### src/rtl/prefix_adder_pipe.sv
// prefix_adder_pipe: pipelined Kogge-Stone adder/subtractor with valid/ready streaming
//
// Ports:
//   clk, rst                 clock, synchronous active-high reset
//   in_valid / in_ready      input handshake (in_ready is combinational from out_ready)
//   in_x, in_y               operands (WIDTH bits)
//   in_cin                   carry-in (borrow-in with inverted sense when subtracting)
//   in_sub                   1 = x - y, 0 = x + y
//   in_tag                   sideband returned unchanged with the result
//   out_valid / out_ready    output handshake
//   out_sum                  result (WIDTH bits)
//   out_cout                 carry out of the MSB (1 = no borrow when subtracting)
//   out_ovf                  signed two's-complement overflow
//   out_zero                 out_sum == 0
//   out_tag                  tag of the beat on the output
module prefix_adder_pipe #(
    parameter int WIDTH       = 16,
    parameter int LVL_PER_STG = 2,
    parameter int TAG_W       = 4
) (
    input  logic             clk,
    input  logic             rst,
    input  logic             in_valid,
    output logic             in_ready,
    input  logic [WIDTH-1:0] in_x,
    input  logic [WIDTH-1:0] in_y,
    input  logic             in_cin,
    input  logic             in_sub,
    input  logic [TAG_W-1:0] in_tag,
    output logic             out_valid,
    input  logic             out_ready,
    output logic [WIDTH-1:0] out_sum,
    output logic             out_cout,
    output logic             out_ovf,
    output logic             out_zero,
    output logic [TAG_W-1:0] out_tag
);
    localparam int LOG2W = $clog2(WIDTH);
    localparam int NSTG  = (LOG2W + LVL_PER_STG - 1) / LVL_PER_STG;
    localparam int LAT   = 1 + NSTG;

    logic [LAT-1:0]   r_v;
    logic [LAT-1:0]   w_rdy;
    logic             w_acc;
    logic [WIDTH-1:0] w_yp;
    logic [WIDTH-1:0] w_g0;
    logic [WIDTH-1:0] w_p0;
    logic [WIDTH-1:0] w_h0;
    logic             w_c0;
    logic [WIDTH-1:0] r_g   [NSTG];
    logic [WIDTH-1:0] r_p   [NSTG];
    logic [WIDTH-1:0] r_h   [NSTG];
    logic             r_c0  [NSTG];
    logic [TAG_W-1:0] r_tag [NSTG];
    logic [WIDTH-1:0] w_gn  [NSTG];
    logic [WIDTH-1:0] w_pn  [NSTG];
    logic [WIDTH:0]   w_c;
    logic [WIDTH-1:0] w_sum;
    logic [WIDTH-1:0] r_sum;
    logic             r_cout;
    logic             r_ovf;
    logic             r_zero;
    logic [TAG_W-1:0] r_otag;

    assign w_yp = in_sub ? ~in_y : in_y;
    assign w_c0 = in_cin ^ in_sub;
    assign w_p0 = in_x | w_yp;
    assign w_h0 = in_x ^ w_yp;
    // The carry-in acts as the generate of a virtual bit -1; merging it into
    // bit 0 up front keeps every carry span within LOG2W prefix levels.
    assign w_g0 = (in_x & w_yp) | {{(WIDTH-1){1'b0}}, w_p0[0] & w_c0};

    // A stage is ready if it or any stage downstream of it has a free slot,
    // or the consumer is taking the output beat.
    always_comb begin
        w_acc = out_ready;
        w_rdy = '0;
        for (int k = LAT - 1; k >= 0; k--) begin
            w_acc    = w_acc | ~r_v[k];
            w_rdy[k] = w_acc;
        end
    end

    assign in_ready = w_rdy[0] & ~rst;

    // Stage k applies prefix levels k*LVL_PER_STG .. (k+1)*LVL_PER_STG-1.
    // Bits are updated from the top down so each reads its lower partner
    // before that partner is overwritten; levels past LOG2W are identity.
    always_comb begin
        logic [WIDTH-1:0] g;
        logic [WIDTH-1:0] p;
        for (int k = 0; k < NSTG; k++) begin
            g = r_g[k];
            p = r_p[k];
            for (int l = 0; l < LVL_PER_STG; l++) begin
                if (k * LVL_PER_STG + l < LOG2W) begin
                    for (int i = WIDTH - 1; i >= (1 << (k * LVL_PER_STG + l)); i--) begin
                        g[i] = g[i] | (p[i] & g[i - (1 << (k * LVL_PER_STG + l))]);
                        p[i] = p[i] & p[i - (1 << (k * LVL_PER_STG + l))];
                    end
                end
            end
            w_gn[k] = g;
            w_pn[k] = p;
        end
    end

    // c[0] is the folded carry-in; c[i+1] is the full-span generate of bit i.
    assign w_c   = {w_gn[NSTG-1], r_c0[NSTG-1]};
    assign w_sum = r_h[NSTG-1] ^ w_c[WIDTH-1:0];

    always_ff @(posedge clk) begin
        if (rst) begin
            r_v    <= '0;
            r_sum  <= '0;
            r_cout <= 1'b0;
            r_ovf  <= 1'b0;
            r_zero <= 1'b0;
            r_otag <= '0;
        end else begin
            if (w_rdy[0]) begin
                r_v[0]   <= in_valid;
                r_g[0]   <= w_g0;
                r_p[0]   <= w_p0;
                r_h[0]   <= w_h0;
                r_c0[0]  <= w_c0;
                r_tag[0] <= in_tag;
            end
            for (int k = 1; k < NSTG; k++) begin
                if (w_rdy[k]) begin
                    r_v[k]   <= r_v[k-1];
                    r_g[k]   <= w_gn[k-1];
                    r_p[k]   <= w_pn[k-1];
                    r_h[k]   <= r_h[k-1];
                    r_c0[k]  <= r_c0[k-1];
                    r_tag[k] <= r_tag[k-1];
                end
            end
            if (w_rdy[LAT-1]) begin
                r_v[LAT-1] <= r_v[LAT-2];
                r_sum      <= w_sum;
                r_cout     <= w_c[WIDTH];
                r_ovf      <= w_c[WIDTH] ^ w_c[WIDTH-1];
                r_zero     <= ~|w_sum;
                r_otag     <= r_tag[NSTG-1];
            end
        end
    end

    assign out_valid = r_v[LAT-1];
    assign out_sum   = r_sum;
    assign out_cout  = r_cout;
    assign out_ovf   = r_ovf;
    assign out_zero  = r_zero;
    assign out_tag   = r_otag;
endmodule

### config.mk
export PLATFORM = ihp-sg13g2
export DESIGN_NAME = prefix_adder_pipe
export DESIGN_NICKNAME = d
export VERILOG_FILES = /design/src/rtl/prefix_adder_pipe.sv
export SDC_FILE = /design/constraint.sdc
export NUM_CORES = 1
export LEC_CHECK = 0
export BUFFER_PORTS_ARGS = -buffer_cell sg13g2_buf_2
export CORE_ASPECT_RATIO = 0.75
export CORE_MARGIN = 18
export CORE_UTILIZATION = 32
export CTS_CLUSTER_DIAMETER = 120
export DETAILED_ROUTE_END_ITERATION = 8
export GPL_TIMING_DRIVEN = 0
export PLACE_DENSITY = 0.52
export SYNTH_ARGS = -nofsm -noshare
export SYNTH_HDL_FRONTEND = slang
export SYNTH_SLANG_ARGS = --single-unit
### constraint.sdc
create_clock -name clk -period 1.9 [get_ports clk]
set_input_delay 0.38 -clock clk [delete_from_list [all_inputs] [get_ports clk]]
set_output_delay 0.38 -clock clk [all_outputs]
set_load 0.1 [all_outputs]
Yosys cells after proc, flatten, opt, wreduce, memory -nomap -nowiden
Memory sizes are Yosys's and may differ from the RTL's. A register that Yosys moved wholly into a read port is not among the register bits.
Index checks and enable logic that the tools add are counted.
- multiplexer cells: 7
- reduce and logical (&&, ||, !) cells: 2
- bitwise operators: 152
- operator list (kind ; count):
    $and A1 B1 Y1 ; 88
    $or A1 B1 Y1 ; 52
    $xor A16 B16 Y16 ; 2
    $and A16 B16 Y16 ; 1
    $mux W16 ; 1
    $not A16 Y16 ; 1
    $or A16 B1 Y16 ; 1
    $or A16 B16 Y16 ; 1
    $reduce_or A16 Y1 ; 1
    $mux W1 ; 6
    $not A1 Y1 ; 4
    $xor A1 B1 Y1 ; 2
    $logic_not A1 Y1 ; 1
- word-level logic and storage cells: 173
- register bits after elaboration: 22
- input bits: 42
- output and inout bits: 25
- memories kept: 5
- bits in writable memories: 106
- memories (memory ; depth ; width ; rd ports ; clocked after Yosys merged registers in ; write ports ; RTL line ; text):
    r_g ; 2 ; 16 ; 2 ; 0 ; 2 ; 50 ; logic [WIDTH-1:0] r_g [NSTG];
    r_h ; 2 ; 16 ; 2 ; 0 ; 2 ; 52 ; logic [WIDTH-1:0] r_h [NSTG];
    r_p ; 2 ; 16 ; 2 ; 0 ; 2 ; 51 ; logic [WIDTH-1:0] r_p [NSTG];
    r_tag ; 2 ; 4 ; 2 ; 1 ; 2 ; 54 ; logic [TAG_W-1:0] r_tag [NSTG];
    r_c0 ; 2 ; 1 ; 2 ; 0 ; 2 ; 53 ; logic r_c0 [NSTG];

Logic depth before layout (Yosys ltp)
Gate-level depths: netlist (run 1).
- depth after elaboration: 7
- depth in mapped cells: 8
- mapped depth without buffers: 5

Worst setup path before layout (run 1)
OpenSTA, ideal clock, no wires.
- path type: register -> output
- from: reg r_v[2]
- to: out in_ready
- arrival time: 1.285 ns
- required time: 1.520 ns
- path slack: 0.235 ns
- path buffers: 3
- cell stages (with the launch flop): 8
- cells stage by stage: dfrbpq_1 > nand2b_2 > nor2_2 > a21o_2 > buf_8 > buf_16 > buf_8 > inv_1
- longest elaborated chain between the ends: 5
- ends and longest elaborated chain (what ; RTL line ; text):
    start, declared ; 42 ; logic [LAT-1:0] r_v;
    start signal, assigned by index ; 131 ; r_v[k] <= r_v[k-1];
    start signal, assigned by index ; 140 ; r_v[LAT-1] <= r_v[LAT-2];
    $not A1 Y1 ; 79 ; w_acc = w_acc | ~r_v[k];
    $or A1 B1 Y1 (3 in a row) ; 79 ;
    $and A1 B1 Y1 ; 84 ; assign in_ready = w_rdy[0] & ~rst;
    end, declared ; 24 ; output logic in_ready,
No other way between the ends.

Final worst setup path (run 1)
Same ends and word-level chain as after synthesis.

==> results of run 1 <==
-- where the power goes --
| group | switching, W | internal, W |
|---|---|---|
| Clock | 0.00100 | 0.00249 |
| Combinational | 0.000678 | 0.000376 |
| Sequential | 0.000174 | 0.00405 |
| Total | 0.00185 | 0.00692 |
-- metrics by stage --
step	utilization, %	total power, W	setup TNS [ns]	worst slack [ns]	std cells
final	42.18	0.008774	0	0.09978	873
after global routing	42.18	0.009098	0	0.007176	873
after CTS	42.15	0.008836	0	0.01012	872
after detailed placement	37.59	0.005323	-0.9202	-0.3694	821
after global placement	36.99	0.005298	0	0.2048	793
after floorplan	-	0.004992	0	0.2354	728
-- Yosys cell counts (all sizes together), types with 9 or more instances --
cell,n
nor2,38
a21o,23
nand2b,18
buf,36
o21ai,81
a21oi,43
nand2,110
xor2,23
nand3,10
mux2,30
nor3,12
dfrbpq,127
nand4,9
inv,9
-- flip-flops by register name, summed over array words and instances, names as in the netlist --
name      count
out_cout      1
out_ovf       1
out_sum      16
out_tag       4
out_zero      1
r_c0          2
r_g          32
r_h          32
r_p          27
r_tag         8
r_v           3
-- per-layer routing --
layer	vias up	global-route usage [%]
Metal3	14	12.20
Metal1	2584	-
Metal4	0	0
Metal2	1988	13.45
Metal5	-	0
-- layout make-up --
cell class / count / share of cell area (%)
multi-input combinational: 429 / 29.45
buffer: 36 / 4.091
timing repair buffer: 95 / 5.885
sequential: 127 / 43.31
tie: 127 / 6.415
clock inverter: 1 / 0.03788
inverter: 9 / 0.3410
clock buffer: 49 / 10.47
-- worst max path at each step --
stage | start | endpoint | cells after the start
6_report | r_v[2] | in_ready | 10
3_5_place_dp | out_ready | in_ready | 11
5_1_grt | r_v[2] | in_ready | 10
4_1_cts | r_v[2] | in_ready | 10
2_1_floorplan | r_v[2] | in_ready | 7
3_3_place_gp | out_ready | in_ready | 9
-- repair_timing --
action                                  in CTS  in global routing
gates cloned                                 0                  0
setup buffers                                1                  1
endpoints found under the setup margin       1                  1
pin swaps                                    1                  0
resized for setup                            7                  1
-- cell usage in the layout, fill, tap and decap left out --
master and count:
nand3b_1 1, nand2b_1 17, or2_1 5, buf_1 41, nor4_2 1, nor2b_1 4, xor2_1 23, o21ai_1 81
nand2_1 110, nor2_1 37, and4_1 2, nand3_1 10, tiehi 127, buf_4 4, a21o_1 22, a221oi_1 4
a21o_2 1, buf_16 17, inv_1 10, xnor2_1 4, and3_1 3, buf_2 67, nor2_2 1, a21oi_1 43
nor3_1 12, nand2b_2 1, mux2_1 30, dfrbpq_1 126, a22oi_1 2, or3_1 4, and2_1 2, dfrbpq_2 1
nand4_1 9, buf_8 51
-- cells by family (layout without fill, tap and decap cells) --
logic type             after synthesis  in the layout  synth area share, %
XOR/XNOR                            27             27                3.532
AND/OR/NAND/NOR                    219            219                16.19
AO/OA/AOI/OAI                      153            153                13.50
other                                1            127              0.06540
buffers and inverters               45            190                5.739
multiplexers                        30             30                4.905
flip-flops                         127            127                56.07
-- worst min-delay path: cells and delay by family --
| kind | cells | cell delay [ns] |
|---|---|---|
| and+or+nand+nor | 1 | 0.03 |
| buffers and inverters | 1 | 0.06 |
| AOI/OAI and AO/OA | 1 | 0.05 |
==> results.yml, run 1 <==
status:
  outcome: "finished with violations"
  failed_checks: "fanout limit"
clock_network:
  numCtsBuffers: 49
  clkTransAtPathRegs_ns: 0.02
  h-tree-depth: 5
  clock_latency_ns: 0.37
  cts.path.max_buffers: 3
  cts_root_buf: "buf_8"
  cts_tree: "built"
  holdBufCountCts: 0
  cts.sinks: 127
worst_setup_path:
  worstReg2RegStart: "r_v[2]"
  crit_path_frequent_cell: "buf_8"
  critPathBufInv: 7
  crit_type: "flop to output pin"
  reg2reg_slack_ns: 0.38
  arrival_ns: 1.42
  crit_required_ns: 1.52
  r2r_end: "r_h[0][20]"
  worstRegToRegCells: 9
  crit_slowest_cell: "dfrbpq_2"
  cp_max_fo: 8
  crit_path_end_kind: "output pin"
  crit_family: "buffers and inverters"
  path_cells: "nand2b_2 -> nor2_2 -> a21o_2 -> buf_8 -> buf_16 -> buf_8 -> buf_8 -> buf_4 -> inv_1 -> buf_8"
  critPathMaxStageDelay_ns: 0.19
  cp-start-kind: "flop"
floorplan:
  die_w_um: 251.0
  initial_core_util_pct: 32.58
  die_h_um: 197.3
  rows: 42
  die-area_mm2: 0.04952
  io_pins: 67
  core_mm2: 0.03406
  tap_cells: 0
finish:
  area.sequential_mm2: 0.006223
  multiInputGateArea_mm2: 0.004231
  nets: 916
  fin_area_mm2: 0.01437
  diodes: 0
  fill_cells: 2096
  areaGrowthSynthToFinish_pct: 29.48
  layout-drive-gt1-share_pct: 16.49
route:
  top_layer_used: "Metal4"
  avgViaCountPerCell: 5.253
  wl_metal3_mm: 12.13
  drt_iter0_drc: 133
  ant_nets: 0
  wl_per_cell_um: 26.72
  wl_metal2_mm: 11.12
  routed_wl_mm: 23.32
  post-route-drc-count: 0
  vias: 4586
  dr_wl_metal4_um: 77
  firstDrtPassIters: 4
yosys:
  ys_seq_area_share_pct: 56.07
  avgSynthCellArea_um2: 18.43
  ys_types: 33
  yosysWarningCount: 1
  synthFlopType: "dfrbpq_1"
  synth_top_area_share_pct: 56.07
  ys_ff_latch: 127
  synth_top_cell_by_area: "dfrbpq_1"
  synthTopCellsByArea: "dfrbpq_1, nand2_1, o21ai_1, mux2_1, a21oi_1"
  syn-instance-count: 602
  syn_area_mm2: 0.01110
placement:
  portBuffers: 65
  dpl.hpwl_mm: 18.60
  placed_area_mm2: 0.01280
  gp_congestion: 0.4800
timing:
  whs_ns: 0.1896
  finalHoldViolCount: 0
  worst_slew_pin_slew_ns: 0.3651
  finalCritPeriodShare_pct: 94.75
  fmax_mhz: 555.5
  setup_viol: 0
  rsz0062_at_grt: "no"
  maxSlewHeadroom_pct: 85.44
  clock_skew_ns: 0.005848
  drv_slew: 0
  finalCriticalPeriod_ns: 1.800
  drv_fanout: 1
grt:
  grt_pass1_vias: 5008
  overflow: 0
  grt_pass1_wl_mm: 35.22
  antenna_found_initial: 0
  grt_use_total_pct: 6.404
  grt_max_degree: 17
hold_path:
  min_to: "r_v[0]"
  hp-class: "primary input to flop"
  holdPathStages: 3
  min_from: "in_valid"
flow_run:
  maxCapViolCount: 0
power_and_ir_drop:
  leakage_nw: 1319
  vdd_drop_max_v: 0.009799
  power_density_mw_per_mm2: 610.7
(Power assumes the default switching activity.)
==> run 2: changes to the inputs <==
--- a/config.mk
+++ b/config.mk
@@ -13,6 +13,7 @@
 export DETAILED_ROUTE_END_ITERATION = 8
 export GPL_TIMING_DRIVEN = 0
 export PLACE_DENSITY = 0.52
+export SKIP_LAST_GASP = 1
 export SYNTH_ARGS = -nofsm -noshare
 export SYNTH_HDL_FRONTEND = slang
 export SYNTH_SLANG_ARGS = --single-unit
==> constraint.sdc (replaced) <==
create_clock -name clk -period 2.2 [get_ports clk]
set_input_delay 0.44 -clock clk [delete_from_list [all_inputs] [get_ports clk]]
set_output_delay 0.44 -clock clk [all_outputs]
set_load 0.1 [all_outputs]
==> results.yml, run 2 (synthesis results as in run 1) <==
grt:
  grt_use_total_pct: 6.392
  grt_pass1_vias: 4998
  antenna_found_initial: 0
  overflow: 0
  grt_max_degree: 17
  grt_pass1_wl_mm: 35.13
timing:
  finalHoldViolCount: 0
  drv_fanout: 1
  finalCritPeriodShare_pct: 93.74
  worst_slew_pin_slew_ns: 0.3710
  whs_ns: 0.2427
  rsz0062_at_grt: "no"
  drv_slew: 0
  finalCriticalPeriod_ns: 2.062
  fmax_mhz: 484.9
  maxSlewHeadroom_pct: 85.21
  setup_viol: 0
  clock_skew_ns: 0.006260
  fin_ws_ns: 0.1377
power_and_ir_drop:
  leakage_nw: 1320
  vdd_drop_max_v: 0.008473
  power_density_mw_per_mm2: 528.8
route:
  wl_per_cell_um: 26.71
  drt_iter0_drc: 132
  post-route-drc-count: 0
  firstDrtPassIters: 4
  vias: 4583
  wl_metal3_mm: 12.12
  dr_wl_metal4_um: 66
  ant_nets: 0
  wl_metal2_mm: 11.08
  top_layer_used: "Metal4"
  avgViaCountPerCell: 5.262
  routed_wl_mm: 23.26
worst_setup_path:
  crit_type: "flop to output pin"
  worstRegToRegCells: 8
  crit_path_end_kind: "output pin"
  arrival_ns: 1.62
  reg2reg_slack_ns: 0.70
  cp_max_fo: 8
  cp-start-kind: "flop"
  crit_required_ns: 1.76
finish:
  multiInputGateArea_mm2: 0.004231
  layout-drive-gt1-share_pct: 16.42
  fill_cells: 2101
  fin_area_mm2: 0.01433
  fin_cells: 871
  top_regs: "r_g: 32 flops, r_h: 32 flops, r_p: 27 flops"
  areaGrowthSynthToFinish_pct: 29.12
  diodes: 0
  area.sequential_mm2: 0.006222
  layout_common_cells: "dfrbpq_1, tiehi, nand2_1"
  nets: 914
hold_path:
  hp-class: "primary input to flop"
  holdPathStages: 3
placement:
  dpl.hpwl_mm: 18.60
  portBuffers: 65
  dp_slack_ns: -0.1894
  placed_area_mm2: 0.01280
  gp_congestion: 0.4800
  dpl.cell_count: 821
floorplan:
  initial_core_util_pct: 32.58
  die-area_mm2: 0.04952
  die_h_um: 197.3
  rows: 42
  die_w_um: 251.0
  tap_cells: 0
  io_pins: 67
  core_mm2: 0.03406
clock_network:
  h-tree-depth: 5
  numCtsBuffers: 49
  cts.sinks: 127
  cts.path.max_buffers: 3
  holdBufCountCts: 0
  clkTransAtPathRegs_ns: 0.02
  cts_tree: "built"
  clock_latency_ns: 0.37
  cts_root_buf: "buf_8"
status:
  failed_checks: "fanout limit"
  outcome: "finished with violations"
flow_run:
  maxCapViolCount: 0
[run 2: metal layers]
layer	GRT usage, %	vias to the layer above
Metal5	0	-
Metal2	13.39	1994
Metal4	0	0
Metal1	-	2577
Metal3	12.21	12
[run 2: cell type report]
class | instances | share of cell area, %
Clock buffer | 49 | 10.50
Timing Repair Buffer | 93 | 5.635
Tie cell | 127 | 6.433
Sequential cell | 127 | 43.42
Multi-Input combinational cell | 429 | 29.53
Clock inverter | 1 | 0.03799
Inverter | 9 | 0.3419
Buffer | 36 | 4.103
[run 2: path summary, 6_finish.rpt]
path / start / endpoint
setup reg to reg: r_v[2] / r_h[0][20]
hold reg to reg: r_g[0][25] / r_g[0][25]
hold / removal: in_valid / r_v[0]
setup / recovery: r_v[2] / in_ready
[run 2: critical path: stages (launching register included)]
cell	delay [ns]
dfrbpq_1	0.21
nand2b_2	0.09
nor2_2	0.10
a21o_2	0.14
buf_8	0.08
buf_16	0.07
buf_4	0.14
buf_8	0.10
buf_2	0.14
inv_1	0.06
buf_4	0.14
[run 2: where the power goes]
| part | switching (W) | internal [W] |
|---|---|---|
| sequential | 0.000151 | 0.00350 |
| clock | 0.000863 | 0.00215 |
| combinational | 0.000586 | 0.000323 |
[run 2: through the flow]
stage | TNS [ns] | total power [W] | util [%]
detailed placement | -0.1894 | 0.004597 | 37.59
global route | 0 | 0.007854 | 42.06
global placement | 0 | 0.004576 | 36.99
floorplan | 0 | 0.004311 | -
CTS | 0 | 0.007628 | 42.05
finish | 0 | 0.007576 | 42.06
[run 2: what timing repair did]
action                                 CTS  global route
endpoints found under the hold margin    0             0
gates resized for setup                  3             1
setup buffers                            0             0
setup endpoints to repair                1             1
==> run 3: changes to the inputs <==
--- a/config.mk
+++ b/config.mk
@@ -5,6 +5,7 @@
 export SDC_FILE = /design/constraint.sdc
 export NUM_CORES = 1
 export LEC_CHECK = 0
+export ABC_AREA = 1
 export BUFFER_PORTS_ARGS = -buffer_cell sg13g2_buf_2
 export CORE_ASPECT_RATIO = 0.75
 export CORE_MARGIN = 18
@@ -12,7 +13,7 @@
 export CTS_CLUSTER_DIAMETER = 120
 export DETAILED_ROUTE_END_ITERATION = 8
 export GPL_TIMING_DRIVEN = 0
-export PLACE_DENSITY = 0.52
+export PLACE_DENSITY = 0.53
 export SKIP_LAST_GASP = 1
 export SYNTH_ARGS = -nofsm -noshare
 export SYNTH_HDL_FRONTEND = slang
==> results.yml, run 3 <==
worst_setup_path:
  crit_required_ns: 1.76
  critPathMaxStageDelay_ns: 0.18
  crit_slowest_cell: "dfrbpq_1"
  cp-start-kind: "flop"
  critPathBufInv: 6
  crit_family: "buffers and inverters"
  path_cells: "nand2b_2 -> nor2_2 -> inv_2 -> nor2_2 -> nor2_2 -> buf_8 -> buf_2 -> buf_4 -> buf_2 -> buf_8"
  crit_path_frequent_cell: "nor2_2"
  crit_type: "flop to output pin"
  arrival_ns: 1.55
  cp_max_fo: 8
  crit_path_end_kind: "output pin"
finish:
  nets: 922
  fin_cells: 879
  diodes: 0
  areaGrowthSynthToFinish_pct: 29.85
  area.sequential_mm2: 0.006222
  layout_common_cells: "dfrbpq_1, tiehi, o21ai_1"
  top_regs: "r_g: 32 flops, r_h: 32 flops, r_p: 27 flops"
  multiInputGateArea_mm2: 0.003636
  fill_cells: 2034
  layout-drive-gt1-share_pct: 18.54
route:
  ant_nets: 0
  avgViaCountPerCell: 5.115
  wl_per_cell_um: 25.99
  vias: 4496
  routed_wl_mm: 22.85
  firstDrtPassIters: 4
  post-route-drc-count: 0
  drt_iter0_drc: 158
timing:
  rsz0062_at_grt: "no"
  maxSlewHeadroom_pct: 84.74
  fin_ws_ns: 0.2092
  finalHoldViolCount: 0
  drv_slew: 0
  drv_fanout: 1
  setup_viol: 0
  fin_tns_setup_ns: 0
  fmax_mhz: 502.3
  finalCriticalPeriod_ns: 1.991
  finalCritPeriodShare_pct: 90.49
  clock_skew_ns: 0.007837
  worst_slew_pin_slew_ns: 0.3826
grt:
  antenna_found_initial: 0
  grt_use_total_pct: 6.562
  grt_pass1_vias: 4989
  grt_max_degree: 17
  overflow: 0
  grt_pass1_wl_mm: 34.95
floorplan:
  core_mm2: 0.03281
  rows: 41
  die_h_um: 195.0
  die_w_um: 248.0
  die-area_mm2: 0.04835
  tap_cells: 0
  io_pins: 67
  initial_core_util_pct: 32.87
yosys:
  syn-instance-count: 612
  synth_top_cell_by_area: "dfrbpq_1"
  synth_common_cells: "dfrbpq_1, o21ai_1, inv_1, nand2_1, a21oi_1"
  ys_seq_area_share_pct: 57.70
  ys_types: 33
  synth_top_area_share_pct: 57.70
  yosysMostFrequentCell: "dfrbpq_1"
  avgSynthCellArea_um2: 17.62
  ys_ff_latch: 127
  syn_area_mm2: 0.01078
  synthFlopType: "dfrbpq_1"
  synthTopCellsByArea: "dfrbpq_1, o21ai_1, nand2_1, inv_1, xnor2_1"
  yosysWarningCount: 1
clock_network:
  numCtsBuffers: 49
  cts_root_buf: "buf_8"
  clock_latency_ns: 0.37
  post-cts-setup-buffers: 0
  h-tree-depth: 5
  cts.sinks: 127
  cts.path.max_buffers: 3
  clkTransAtPathRegs_ns: 0.02
  cts_tree: "built"
placement:
  gp_congestion: 0.4947
  portBuffers: 64
  dp_slack_ns: -0.08650
  dpl.cell_count: 829
  dpl.hpwl_mm: 18.40
power_and_ir_drop:
  p_sw_share_pct: 21.10
  switchingPower_w: 0.001582
  pwr-share-seq_pct: 48.0
  power.share.clock_pct: 40.2
  p_comb_share_pct: 11.8
  power_w: 0.007497
  leakage_nw: 1259
  vdd_drop_max_v: 0.008224
  internal_power_w: 0.005914
  power_density_mw_per_mm2: 535.5
status:
  failed_checks: "fanout limit"
  outcome: "finished with violations"
hold_path:
  hp-class: "primary input to flop"
flow_run:
  maxCapViolCount: 0
[run 3: worst paths after layout]
path	end	depth (start not counted)	slack, ns	startpoint
max	in_ready	10	0.21	r_v[2]
min	r_v[2]	2	0.20	rst
max reg2reg	r_h[0][14]	11	0.42	r_v[2]
min reg2reg	r_tag[1][3]	2	0.28	r_tag[0][3]
[run 3: cell families after synthesis]
kind of cell    after synthesis  share of synthesized area [%]
compound gates              176                          16.15
xor+xnor                     32                          4.308
buf+inv                     119                          8.514
flops                       127                          57.70
mux                          13                          2.288
other cells                   1                        0.06731
simple gates                144                          10.97
[run 3: what timing repair did]
| item | CTS | global route |
|---|---|---|
| hold buffers | 0 | 0 |
| endpoints found under the setup margin | 1 | 1 |
| resized for setup | 3 | 1 |
| pin swaps | 0 | 0 |
[run 3: worst reg2reg max path: stages (launching register included)]
cell	delay, ns
dfrbpq_1	0.18
nand2b_2	0.06
nor2_2	0.05
inv_2	0.04
nor2_2	0.03
nor2_2	0.13
buf_8	0.12
buf_1	0.29
buf_16	0.17
buf_1	0.32
o21ai_1	0.19
a21oi_2	0.08
[run 3: per-stage QoR]
stage / utilization [%] / area (um^2) / hold WS (ns)
2_1_floorplan: - / 11700 / 0.2669
3_3_place_gp: 37.43 / 12280 / 0.2787
3_5_place_dp: 38.02 / 12470 / 0.2821
4_1_cts: 42.67 / 14000 / 0.1697
5_1_grt: 42.68 / 14000 / 0.1562
6_report: 42.68 / 14000 / 0.1966
[run 3: power by group through the flow]
stage	Clock (W)	Combinational [W]	Sequential, W
final	0.00301	0.000884	0.00360
after global routing	0.00316	0.000976	0.00363
after CTS	0.00304	0.000891	0.00361
after detailed placement	0	0.000885	0.00363
after global placement	0	0.000867	0.00363
after floorplan	0	0.000424	0.00382
[run 3: layout make-up]
class                      instances  share of cell area, %
buffer                            27                  2.916
clock buffer                      49                  10.74
clock inverter                     1                0.03888
inverter                          92                  3.641
multi-input combinational        365                  25.97
sequential                       127                  44.43
tie                              127                  6.583
timing repair buffer              91                  5.676
[run 3: layer usage]
layer,GRT usage (%),wire [um],up-vias
Metal3,12.90,12350,15
Metal4,0.01785,66,0
Metal5,0,0,-
Metal1,-,-,2526
Metal2,13.28,10430,1955
